## src/rtl/writeback_arbiter_if.sv

```systemverilog
// rtl/writeback_arbiter_if.sv - result-source and writeback-port bundle for writeback_arbiter
interface writeback_arbiter_if #(
   parameter int DW = 16,
   parameter int TW = 5
);
   logic          a0_valid;
   logic [DW-1:0] a0_data;
   logic [TW-1:0] a0_tag;
   logic          a1_valid;
   logic [DW-1:0] a1_data;
   logic [TW-1:0] a1_tag;
   logic          m_valid;
   logic [DW-1:0] m_data;
   logic [TW-1:0] m_tag;
   logic          ls_valid;
   logic [7:0]    ls_data;
   logic [TW-1:0] ls_tag;
   logic [3:0]    src_ready;
   logic          wb0_en;
   logic [TW-1:0] wb0_tag;
   logic [DW-1:0] wb0_data;
   logic          wb1_en;
   logic [TW-1:0] wb1_tag;
   logic [DW-1:0] wb1_data;
   logic          overflow_err;

   modport master (
      output a0_valid, a0_data, a0_tag, a1_valid, a1_data, a1_tag,
             m_valid, m_data, m_tag, ls_valid, ls_data, ls_tag,
      input  src_ready, wb0_en, wb0_tag, wb0_data, wb1_en, wb1_tag, wb1_data,
             overflow_err
   );

   modport slave (
      input  a0_valid, a0_data, a0_tag, a1_valid, a1_data, a1_tag,
             m_valid, m_data, m_tag, ls_valid, ls_data, ls_tag,
      output src_ready, wb0_en, wb0_tag, wb0_data, wb1_en, wb1_tag, wb1_data,
             overflow_err
   );
endinterface

```

## src/rtl/writeback_arbiter.sv

```systemverilog
// rtl/writeback_arbiter.sv - per-unit result FIFOs arbitrated round-robin onto two write ports
module writeback_arbiter #(
   parameter int DEPTH = 2,
   parameter int DW    = 16,
   parameter int TW    = 5
) (
   input  logic               clk,
   input  logic               rst_n,
   writeback_arbiter_if.slave bus
);
   localparam int PW = $clog2(DEPTH);
   localparam int CW = $clog2(DEPTH + 1);

   logic [DW-1:0] data_mem [4][DEPTH];
   logic [TW-1:0] tag_mem  [4][DEPTH];
   logic [PW-1:0] wr_ptr   [4];
   logic [PW-1:0] rd_ptr   [4];
   logic [CW-1:0] count    [4];
   logic [1:0]    rr_ptr;

   logic [3:0]    in_valid, ready, push, pop, not_empty;
   logic [DW-1:0] in_data   [4];
   logic [TW-1:0] in_tag    [4];
   logic [DW-1:0] head_data [4];
   logic [TW-1:0] head_tag  [4];

   logic          g0_hit, g1_hit;
   logic [1:0]    g0_src, g1_src;

   assign in_valid = {bus.ls_valid, bus.m_valid, bus.a1_valid, bus.a0_valid};

   always_comb begin
      in_data[0] = bus.a0_data;
      in_data[1] = bus.a1_data;
      in_data[2] = bus.m_data;
      in_data[3] = {{(DW-8){1'b0}}, bus.ls_data};
      in_tag[0]  = bus.a0_tag;
      in_tag[1]  = bus.a1_tag;
      in_tag[2]  = bus.m_tag;
      in_tag[3]  = bus.ls_tag;
   end

   // Ready looks only at registered occupancy, so a full FIFO refuses even while popping.
   always_comb begin
      for (int i = 0; i < 4; i++) begin
         ready[i]     = (count[i] != CW'(DEPTH));
         not_empty[i] = (count[i] != '0);
         head_data[i] = data_mem[i][rd_ptr[i]];
         head_tag[i]  = tag_mem[i][rd_ptr[i]];
      end
   end

   assign push          = in_valid & ready;
   assign bus.src_ready = ready;

   // Port 1 skips any head whose tag matches port 0 so both ports never hit one register.
   always_comb begin
      logic [1:0] idx;
      g0_hit = 1'b0;
      g1_hit = 1'b0;
      g0_src = rr_ptr;
      g1_src = rr_ptr;
      pop    = '0;
      for (int k = 0; k < 4; k++) begin
         idx = rr_ptr + 2'(k);
         if (!g0_hit) begin
            if (not_empty[idx]) begin
               g0_hit = 1'b1;
               g0_src = idx;
            end
         end else if (!g1_hit && not_empty[idx] && (head_tag[idx] != head_tag[g0_src])) begin
            g1_hit = 1'b1;
            g1_src = idx;
         end
      end
      if (g0_hit) pop[g0_src] = 1'b1;
      if (g1_hit) pop[g1_src] = 1'b1;
   end

   always_ff @(posedge clk) begin
      for (int i = 0; i < 4; i++) begin
         if (push[i]) begin
            data_mem[i][wr_ptr[i]] <= in_data[i];
            tag_mem[i][wr_ptr[i]]  <= in_tag[i];
         end
      end
   end

   always_ff @(posedge clk) begin
      if (!rst_n) begin
         for (int i = 0; i < 4; i++) begin
            wr_ptr[i] <= '0;
            rd_ptr[i] <= '0;
            count[i]  <= '0;
         end
         rr_ptr           <= 2'd0;
         bus.wb0_en       <= 1'b0;
         bus.wb0_tag      <= '0;
         bus.wb0_data     <= '0;
         bus.wb1_en       <= 1'b0;
         bus.wb1_tag      <= '0;
         bus.wb1_data     <= '0;
         bus.overflow_err <= 1'b0;
      end else begin
         for (int i = 0; i < 4; i++) begin
            if (push[i]) wr_ptr[i] <= wr_ptr[i] + 1'b1;
            if (pop[i])  rd_ptr[i] <= rd_ptr[i] + 1'b1;
            case ({push[i], pop[i]})
               2'b10:   count[i] <= count[i] + 1'b1;
               2'b01:   count[i] <= count[i] - 1'b1;
               default: count[i] <= count[i];
            endcase
         end
         bus.wb0_en <= g0_hit;
         if (g0_hit) begin
            bus.wb0_tag  <= head_tag[g0_src];
            bus.wb0_data <= head_data[g0_src];
         end
         bus.wb1_en <= g1_hit;
         if (g1_hit) begin
            bus.wb1_tag  <= head_tag[g1_src];
            bus.wb1_data <= head_data[g1_src];
         end
         if (g1_hit)      rr_ptr <= g1_src + 2'd1;
         else if (g0_hit) rr_ptr <= g0_src + 2'd1;
         if (|(in_valid & ~ready)) bus.overflow_err <= 1'b1;
      end
   end
endmodule

```

## src/flat_wrapper.sv

```systemverilog
// flat-port wrapper written by rule: the top's interface ports become plain ports
module writeback_arbiter_flat 
#(
   parameter int DEPTH = 2,
   parameter int DW    = 16,
   parameter int TW    = 5
)
  (clk, rst_n, bus_a0_valid, bus_a0_data, bus_a0_tag, bus_a1_valid, bus_a1_data, bus_a1_tag, bus_m_valid, bus_m_data, bus_m_tag, bus_ls_valid, bus_ls_data, bus_ls_tag, bus_src_ready, bus_wb0_en, bus_wb0_tag, bus_wb0_data, bus_wb1_en, bus_wb1_tag, bus_wb1_data, bus_overflow_err);
  writeback_arbiter_if #(.DW(DW), .TW(TW)) bus_i ();
  input  logic clk;
  input  logic rst_n;
  input wire logic [$bits(bus_i.a0_valid)-1:0] bus_a0_valid;
  input wire logic [$bits(bus_i.a0_data)-1:0] bus_a0_data;
  input wire logic [$bits(bus_i.a0_tag)-1:0] bus_a0_tag;
  input wire logic [$bits(bus_i.a1_valid)-1:0] bus_a1_valid;
  input wire logic [$bits(bus_i.a1_data)-1:0] bus_a1_data;
  input wire logic [$bits(bus_i.a1_tag)-1:0] bus_a1_tag;
  input wire logic [$bits(bus_i.m_valid)-1:0] bus_m_valid;
  input wire logic [$bits(bus_i.m_data)-1:0] bus_m_data;
  input wire logic [$bits(bus_i.m_tag)-1:0] bus_m_tag;
  input wire logic [$bits(bus_i.ls_valid)-1:0] bus_ls_valid;
  input wire logic [$bits(bus_i.ls_data)-1:0] bus_ls_data;
  input wire logic [$bits(bus_i.ls_tag)-1:0] bus_ls_tag;
  output wire logic [$bits(bus_i.src_ready)-1:0] bus_src_ready;
  output wire logic [$bits(bus_i.wb0_en)-1:0] bus_wb0_en;
  output wire logic [$bits(bus_i.wb0_tag)-1:0] bus_wb0_tag;
  output wire logic [$bits(bus_i.wb0_data)-1:0] bus_wb0_data;
  output wire logic [$bits(bus_i.wb1_en)-1:0] bus_wb1_en;
  output wire logic [$bits(bus_i.wb1_tag)-1:0] bus_wb1_tag;
  output wire logic [$bits(bus_i.wb1_data)-1:0] bus_wb1_data;
  output wire logic [$bits(bus_i.overflow_err)-1:0] bus_overflow_err;
  assign bus_i.a0_valid = bus_a0_valid;
  assign bus_i.a0_data = bus_a0_data;
  assign bus_i.a0_tag = bus_a0_tag;
  assign bus_i.a1_valid = bus_a1_valid;
  assign bus_i.a1_data = bus_a1_data;
  assign bus_i.a1_tag = bus_a1_tag;
  assign bus_i.m_valid = bus_m_valid;
  assign bus_i.m_data = bus_m_data;
  assign bus_i.m_tag = bus_m_tag;
  assign bus_i.ls_valid = bus_ls_valid;
  assign bus_i.ls_data = bus_ls_data;
  assign bus_i.ls_tag = bus_ls_tag;
  assign bus_src_ready = bus_i.src_ready;
  assign bus_wb0_en = bus_i.wb0_en;
  assign bus_wb0_tag = bus_i.wb0_tag;
  assign bus_wb0_data = bus_i.wb0_data;
  assign bus_wb1_en = bus_i.wb1_en;
  assign bus_wb1_tag = bus_i.wb1_tag;
  assign bus_wb1_data = bus_i.wb1_data;
  assign bus_overflow_err = bus_i.overflow_err;
  writeback_arbiter #(.DEPTH(DEPTH), .DW(DW), .TW(TW)) u_core (.clk(clk), .rst_n(rst_n), .bus(bus_i));
endmodule
```

## config.mk

```make
export PLATFORM = asap7
export DESIGN_NAME = writeback_arbiter_flat
export DESIGN_NICKNAME = d
export VERILOG_FILES = /design/src/rtl/writeback_arbiter_if.sv /design/src/rtl/writeback_arbiter.sv /design/src/flat_wrapper.sv
export SDC_FILE = /design/constraint.sdc
export NUM_CORES = 1
export LEC_CHECK = 0
export BUFFER_PORTS_ARGS = -buffer_cell BUFx3_ASAP7_75t_R
export CAP_MARGIN = 25
export CELL_PAD_IN_SITES_DETAIL_PLACEMENT = 1
export CELL_PAD_IN_SITES_GLOBAL_PLACEMENT = 1
export CORE_ASPECT_RATIO = 1.75
export CORE_MARGIN = 1
export CORE_UTILIZATION = 35
export CORNER = WC
export DETAILED_ROUTE_END_ITERATION = 12
export PLACE_DENSITY = 0.64
export RECOVER_POWER = 100
export SLEW_MARGIN = 25
export SYNTH_ARGS = -nofsm -noshare
export SYNTH_HDL_FRONTEND = slang
export SYNTH_SLANG_ARGS = --single-unit
```

## constraint.sdc

```tcl
# times in ps, capacitances in fF
create_clock -name clk -period 1120 [get_ports clk]
set_input_delay 112 -clock clk [delete_from_list [all_inputs] [get_ports clk]]
set_output_delay 112 -clock clk [all_outputs]
set_load 1 [all_outputs]
```

==> impl_metrics.json, run 1 <==
{
  "syn_area_per_cell_um2": 0.123,
  "timing.critical_path.mode_cell": "BUFx2",
  "synth_area_leaders": "DFFHQNx1 35%, AO21x1 11%, NOR2x1 7.2%",
  "final_common_cell": "AO21x1",
  "yosys.area.top_type": "DFFHQNx1",
  "synthCells": 1479,
  "ant_nets": 0,
  "yosysWarnings": 1,
  "hold_violations": 0,
  "synth_top_area_share_pct": 34.5,
  "syn_to_final_growth_pct": 8.35,
  "post_drt_wl_per_cell_um": 2.92,
  "async_reset_ff_share_pct": 0,
  "cap_violations": 0,
  "cts_tree": "built",
  "grt_pass1_vias": 12614,
  "relSlewSlack_pct": 31.9,
  "core_area_um2": 515,
  "setup_viol_count_final": 0,
  "r2r_setup_slack_ps": 101,
  "post-route-period-util_pct": 91.0,
  "final_cell_mix": "225 x AO21x1, 210 x DFFHQNx1, 150 x NOR2x1, 114 x AND2x2, 96 x INVx1",
  "synth-main-ff-cell": "DFFHQNx1",
  "cp.required_ps": 1211,
  "ctsHoldBuffers": 0,
  "clock.fmax_mhz": 981,
  "htree_levels": 1,
  "cts_root_buf": "BUFx8",
  "status": "finished clean",
  "hold_path_depth": 2,
  "postCtsSetupRepairBufs": 0,
  "grt_setup_unrepaired": "no",
  "critPathArrivalTime_ps": 1110,
  "fp-row-count": 111,
  "hp-class": "in -> reg",
  "dieHeight_um": 32.1,
  "ff2ff_path_depth": 15,
  "synth_cell_types": 45,
  "worstMarginPinSlew_ps": 218,
  "cp_max_fo": 32,
  "drtIter0Drc": 283,
  "dr.pass1.iters": 4,
  "drive_gt1_share_pct": 33.6,
  "via_per_inst": 7.54,
  "cts-buffers-inserted": 14,
  "timing.critical_path.slowest_stage_cell": "BUFx2",
  "die_area_um2": 617,
  "clock_latency_ps": 124,
  "critPathCaptureType": "register",
  "grt_max_degree": 44,
  "start_util_pct": 35.3,
  "io_pins": 131,
  "nNetsFinal": 1609,
  "drc": 0,
  "post-dp-hpwl_um": 3980,
  "num_vias": 13237,
  "worstSetupStartpointType": "register",
  "gp_congestion": 0.608,
  "syn_area_um2": 182,
  "grt.total_usage_pct": 9.90,
  "clock_skew_ps": 15.2,
  "slew_violations": 0,
  "cts.path.max_buffers": 3,
  "crit_type": "reg -> reg",
  "antennaDiodeCount": 0,
  "grt_pass1_wl_um": 7510,
  "cts.sinks": 215,
  "portBuffers": 130,
  "cts_resized": 0,
  "wl_um": 5120,
  "crit_chain": "BUFx2, NOR2x1, AND3x1, OR4x1, OR2x2, OA211x2, OAI21x1, AND4x1, AO31x2, OA21x2, XNOR2x1, BUFx2, NAND2x1, AO33x2, AOI211x1",
  "fin_setup_tns_ps": 0,
  "slowest_delay_ps": 136,
  "ys_seq_area_share_pct": 34.5,
  "period_minus_slack_ps": 1019,
  "fp.dieW_um": 19.2,
  "ys_ff_latch": 215,
  "globalRouteOverflowTotal": 0,
  "synth_fp_nets": 1561,
  "clkTransAtPathRegs_ps": 25
}
==> cells by family (layout without fill, tap and decap cells) <==
| logic type | count (synthesis) | in the layout | share of synthesized area (%) |
|---|---|---|---|
| AO/OA/AOI/OAI | 521 | 521 | 31.0 |
| XOR/XNOR | 27 | 27 | 2.43 |
| adder cells (fa/ha/maj) | 1 | 1 | 0.0723 |
| buffers and inverters | 237 | 292 | 8.42 |
| flip-flops | 215 | 215 | 34.5 |
| AND/OR/NAND/NOR | 478 | 478 | 23.6 |
==> per-stage QoR <==
| stage | hold slack [ps] | cells | cell area [um^2] | utilization (%) | setup slack (ps) |
|---|---|---|---|---|---|
| after floorplan | 82.5 | 1479 | 182 | - | 340 |
| after global placement | 93.7 | 1721 | 191 | 37.1 | 158 |
| after detailed placement | 95.0 | 1729 | 192 | 37.3 | 155 |
| after CTS | 14.1 | 1752 | 198 | 38.4 | 148 |
| after global routing | 11.9 | 1756 | 197 | 38.2 | 68.4 |
| final | 18.7 | 1756 | 197 | 38.2 | 101 |
==> registers in the layout, indices dropped and copies added, names as in the netlist, 5 cells and up <==
name / count
u_core.bus.wb0_data: 16
u_core.bus.wb0_tag: 5
u_core.bus.wb1_data: 16
u_core.bus.wb1_tag: 5
u_core.count: 8
u_core.data_mem: 112
u_core.tag_mem: 40
==> routing by layer <==
layer	routed length (um)	part of all wire, %	GRT usage (%)
M2	1850	36	20.2
M3	2820	55	23.1
M4	293	5.7	1.70
M5	167	3.3	2.39
M6	0	0	0
M7	0	0	0
==> area by class of cell <==
cell class              count  area (um^2)
flip-flops and latches    215         62.8
clock buffers              20         4.80
well taps                 222         6.47
clock inverters             3        0.919
multi-input cells        1027          104
inverters                  98         4.32
fillers                  3111          318
repair buffers            171         13.9
==> worst paths after layout <==
path,endpoint,start
max,u_core.bus.wb1_data[6],u_core.rr_ptr[1]
min,u_core.tag_mem[1][7],bus_a1_tag[2]
max reg2reg,u_core.bus.wb1_data[6],u_core.rr_ptr[1]
min reg2reg,u_core.bus.wb1_data[6],u_core.bus.wb1_data[6]
==> Yosys cell counts, types with 2 or more instances <==
cell type,count
AO21x1,224
DFFHQNx1,215
NOR2x1,150
AND2x2,114
BUFx2,113
INVx1,97
NAND2x1,91
OA21x2,67
OA211x2,64
OR3x1,55
AOI21x1,53
AND3x1,31
OAI21x1,27
AO32x1,24
XNOR2x2,20
BUFx3,17
OR2x2,15
AOI211x1,12
AO221x1,11
AND4x1,9
AO222x2,9
AO22x1,8
BUFx6f,7
AO33x2,5
XNOR2x1,5
AO31x2,4
OA31x2,4
OR4x1,4
AND2x4,3
AO21x2,2
BUFx4f,2
NOR3x1,2
OA33x2,2
XOR2x2,2
==> critical path: cells and delay by family (launching register included) <==
kind	cells	cell delay, ps
AOI/OAI and AO/OA	6	265
xor gates and xnor gates	1	59
buffers and inverters	2	247
DFF	1	84
and+or+nand+nor	6	313
Power of run 1 is left out: the tool's default activity adds up to more than one toggle a clock period on the data nets, which glitch-free logic cannot reach.
==> inputs of run 2 (changes only) <==
--- a/config.mk
+++ b/config.mk
@@ -15,7 +15,7 @@
 export CORNER = WC
 export DETAILED_ROUTE_END_ITERATION = 12
 export PLACE_DENSITY = 0.64
-export RECOVER_POWER = 100
+export RECOVER_POWER = 25
 export SLEW_MARGIN = 25
 export SYNTH_ARGS = -nofsm -noshare
 export SYNTH_HDL_FRONTEND = slang
==> impl_metrics.json, run 2 (synthesis gave the netlist of run 1 again) <==
{
  "critPathArrivalTime_ps": 1080,
  "dr.pass1.iters": 4,
  "dieHeight_um": 32.1,
  "worstHoldStart": "bus_a1_tag[2]",
  "final_cell_mix": "224 x AO21x1, 210 x DFFHQNx1, 150 x NOR2x1, 114 x AND2x2, 96 x INVx1",
  "cts_resized": 0,
  "drive_gt1_share_pct": 33.8,
  "ant_nets": 0,
  "clock_latency_ps": 124,
  "hold_path_depth": 2,
  "worst_r2r_endpoint": "u_core.bus.wb1_data[6]",
  "start_util_pct": 35.3,
  "preCtsSetupSlack_ps": 155,
  "cts.path.max_buffers": 3,
  "period_minus_slack_ps": 989,
  "wl_um": 5130,
  "hold_end": "u_core.tag_mem[1][7]",
  "grt_setup_unrepaired": "no",
  "clock_skew_ps": 14.6,
  "setup_ws_ps": 131,
  "cap_violations": 0,
  "gp_congestion": 0.608,
  "slew_violations": 0,
  "grt_pass1_vias": 12614,
  "r2r_setup_slack_ps": 131,
  "clkTransAtPathRegs_ps": 25,
  "die_area_um2": 617,
  "cp_num_buf_inv": 2,
  "portBuffers": 130,
  "num_vias": 13337,
  "relSlewSlack_pct": 32.0,
  "hold_violations": 0,
  "grt_pass1_wl_um": 7510,
  "via_per_inst": 7.60,
  "postCtsSetupRepairBufs": 0,
  "ff2ff_path_depth": 15,
  "cp.required_ps": 1211,
  "crit_type": "reg -> reg",
  "fin_setup_tns_ps": 0,
  "grt_max_degree": 44,
  "cp_max_fo": 32,
  "drtIter0Drc": 299,
  "wl_m3_um": 2810,
  "cp.depth": 15,
  "grt.total_usage_pct": 9.90,
  "drc": 0,
  "critPathCaptureType": "register",
  "post-dp-hpwl_um": 3980,
  "clock.fmax_mhz": 1010,
  "syn_to_final_growth_pct": 8.75,
  "cts_root_buf": "BUFx8",
  "core_area_um2": 515,
  "ctsHoldBuffers": 0,
  "wl_m4_um": 305,
  "fp-row-count": 111,
  "globalRouteOverflowTotal": 0,
  "cts-buffers-inserted": 14,
  "hp-class": "in -> reg",
  "slowest_delay_ps": 111,
  "r2r_start": "u_core.rr_ptr[1]",
  "cts.sinks": 215,
  "m2Wirelength_um": 1840,
  "status": "finished clean",
  "post_drt_wl_per_cell_um": 2.92,
  "nNetsFinal": 1609,
  "cts_tree": "built",
  "htree_levels": 1,
  "io_pins": 131,
  "worstSetupStartpointType": "register",
  "timing.critical_path.slowest_stage_cell": "BUFx2",
  "worstMarginPinSlew_ps": 218,
  "path_delay_family": "simple AND/OR/NAND/NOR gates",
  "crit_chain": "BUFx2, NOR2x1, AND3x1, OR4x1, OR2x2, OA211x2, OAI21x1, AND4x1, AO31x2, OA21x2, XNOR2x1, BUFx3, NAND2x1, AO33x2, AOI211x1",
  "fp.dieW_um": 19.2,
  "final_common_cell": "AO21x1",
  "largest_reg_flops": 112,
  "highest_layer": "M7",
  "setup_viol_count_final": 0,
  "post-route-period-util_pct": 88.3,
  "antennaDiodeCount": 0
}
[run 2: worst max path at each step]
stage               slack (ps)                endpoint               start
floorplan                  340      u_core.count[3][1]  u_core.count[3][0]
global placement           158  u_core.bus.wb1_data[4]    u_core.rr_ptr[1]
detailed placement         155   u_core.bus.wb1_tag[2]    u_core.rr_ptr[1]
CTS                        148   u_core.bus.wb1_tag[3]    u_core.rr_ptr[1]
global route               105  u_core.bus.wb1_data[6]    u_core.rr_ptr[1]
finish                     131  u_core.bus.wb1_data[6]    u_core.rr_ptr[1]
[run 2: layer usage]
layer  vias to the layer above  track usage, %
M1                        5146               -
M2                        7465            20.2
M3                         624            23.1
M4                          98            1.70
M5                           2            2.39
M6                           2               0
M7                           -               0
[run 2: cell type report]
class                      instances  area [um^2]
clock inverter                     3        0.919
sequential                       215         62.8
tap                              222         6.47
clock buffer                      20         4.80
fill                            3103          317
timing repair buffer             171         14.6
multi-input combinational       1027          104
inverter                          98         4.32
[run 2: through the flow]
stage	hold WS (ps)	utilization, %	instances	area (um^2)
floorplan	82.5	-	1479	182
CTS	14.1	38.4	1752	198
finish	18.6	38.4	1756	197
detailed placement	95.0	37.3	1729	192
global route	11.9	38.4	1756	197
global placement	93.7	37.1	1721	191
Power of run 2 is left out for the same reason.
==> inputs of run 3 (changes only) <==
--- a/config.mk
+++ b/config.mk
@@ -8,13 +8,13 @@
 export BUFFER_PORTS_ARGS = -buffer_cell BUFx3_ASAP7_75t_R
 export CAP_MARGIN = 25
 export CELL_PAD_IN_SITES_DETAIL_PLACEMENT = 1
-export CELL_PAD_IN_SITES_GLOBAL_PLACEMENT = 1
+export CELL_PAD_IN_SITES_GLOBAL_PLACEMENT = 2
 export CORE_ASPECT_RATIO = 1.75
 export CORE_MARGIN = 1
 export CORE_UTILIZATION = 35
 export CORNER = WC
 export DETAILED_ROUTE_END_ITERATION = 12
-export PLACE_DENSITY = 0.64
+export PLACE_DENSITY = 0.75
 export RECOVER_POWER = 25
 export SLEW_MARGIN = 25
 export SYNTH_ARGS = -nofsm -noshare
==> impl_metrics.json, run 3 (synthesis gave the netlist of run 1 again) <==
{
  "ctsHoldBuffers": 0,
  "die_area_um2": 617,
  "dieHeight_um": 32.1,
  "period_minus_slack_ps": 980,
  "relSlewSlack_pct": 29.6,
  "hp-class": "in -> reg",
  "final_cell_mix": "224 x AO21x1, 210 x DFFHQNx1, 150 x NOR2x1, 114 x AND2x2, 96 x INVx1",
  "ant_nets": 0,
  "worstMarginPinSlew_ps": 225,
  "grt.total_usage_pct": 10.1,
  "io_pins": 131,
  "drc": 0,
  "dr.pass1.iters": 4,
  "cp-startpoint": "u_core.rd_ptr[3]",
  "slew_violations": 0,
  "cts_resized": 0,
  "clkTransAtPathRegs_ps": 25,
  "m2Wirelength_um": 1840,
  "crit_end": "u_core.bus.wb1_tag[3]",
  "postCtsSetupRepairBufs": 0,
  "cap_violations": 0,
  "cp_max_fo": 14,
  "num_vias": 13402,
  "wl_um": 5210,
  "wl_m3_um": 2890,
  "cts_tree": "built",
  "fp.dieW_um": 19.2,
  "htree_levels": 1,
  "r2r_setup_slack_ps": 140,
  "critPathCaptureType": "register",
  "ff2ff_path_depth": 13,
  "fp-row-count": 111,
  "crit_type": "reg -> reg",
  "gp_congestion": 0.647,
  "critPathArrivalTime_ps": 1075,
  "drive_gt1_share_pct": 33.8,
  "cts.path.max_buffers": 3,
  "hold_violations": 0,
  "grt_pass1_wl_um": 7630,
  "status": "finished clean",
  "worst_r2r_endpoint": "u_core.bus.wb1_tag[3]",
  "placed_cell_area_um2": 192,
  "largest_reg_flops": 112,
  "fillers": 3113,
  "clock_latency_ps": 124,
  "clock.fmax_mhz": 1020,
  "portBuffers": 130,
  "final_common_cell": "AO21x1",
  "post-route-cell-area_um2": 198,
  "wl_m4_um": 318,
  "post_drt_wl_per_cell_um": 2.97,
  "fin_setup_tns_ps": 0,
  "via_per_inst": 7.63,
  "cts-buffers-inserted": 14,
  "clock_skew_ps": 15.2,
  "worstSetupStartpointType": "register",
  "start_util_pct": 35.3,
  "r2r_start": "u_core.rd_ptr[3]",
  "globalRouteOverflowTotal": 0,
  "grt_max_degree": 44,
  "grt_setup_unrepaired": "no",
  "core_area_um2": 515,
  "cts.sinks": 215,
  "drtIter0Drc": 383,
  "post-dp-hpwl_um": 4030,
  "cp.required_ps": 1216,
  "antennaDiodeCount": 0,
  "highest_layer": "M7",
  "cts_root_buf": "BUFx8",
  "setup_viol_count_final": 0,
  "nNetsFinal": 1610,
  "post-route-period-util_pct": 87.5,
  "grt_pass1_vias": 12747,
  "syn_to_final_growth_pct": 9.07
}
## run 3: worst max-delay path, stage by stage (launching register included)
cell,delay (ps)
DFFHQNx1,142
INVx1,116
AOI21x1,86
AOI211x1,53
AO21x1,50
NAND3x1,22
AND4x1,53
AO31x2,42
OA21x2,35
OA31x2,49
XNOR2x2,78
NOR2x1,98
OA211x2,97
AOI211x1,22
## run 3: cell type report
cell class	instances	area, um^2	share of cell area (%)
flip-flops and latches	215	62.8	31.7
clock inverters	3	0.889	0.449
clock buffers	20	5.07	2.56
well taps	222	6.47	3.27
multi-input cells	1027	104	52.3
inverters	98	4.32	2.18
repair buffers	172	14.9	7.53
## run 3: worst min path at each step
stage,startpoint,endpoint,slack (ps),cells after the start
5_1_grt,bus_ls_tag[0],u_core.tag_mem[3][5],12,2
3_5_place_dp,u_core.data_mem[0][1],u_core.data_mem[0][1],97,2
6_report,bus_a1_data[11],u_core.data_mem[1][11],19,2
2_1_floorplan,u_core.bus.wb1_data[0],u_core.bus.wb1_data[0],83,1
3_3_place_gp,u_core.data_mem[0][13],u_core.data_mem[0][13],97,2
4_1_cts,bus_a1_data[11],u_core.data_mem[1][11],13,2
## run 3: per-stage QoR
step	instances	setup slack [ps]	utilization [%]	hold slack [ps]
floorplan	1479	340	-	82.5
detailed placement	1726	163	37.2	97.4
CTS	1749	154	38.4	13.2
global route	1757	115	38.5	12.1
finish	1757	140	38.5	18.8
global placement	1718	169	37.0	96.9
## run 3: metal layers
| metal | GRT usage [%] | vias up |
|---|---|---|
| M6 | 0 | 2 |
| M7 | 0 | - |
| M2 | 20.4 | 7500 |
| M1 | - | 5148 |
| M5 | 2.34 | 2 |
| M3 | 23.8 | 639 |
| M4 | 1.73 | 111 |
Power of run 3 is left out for the same reason.
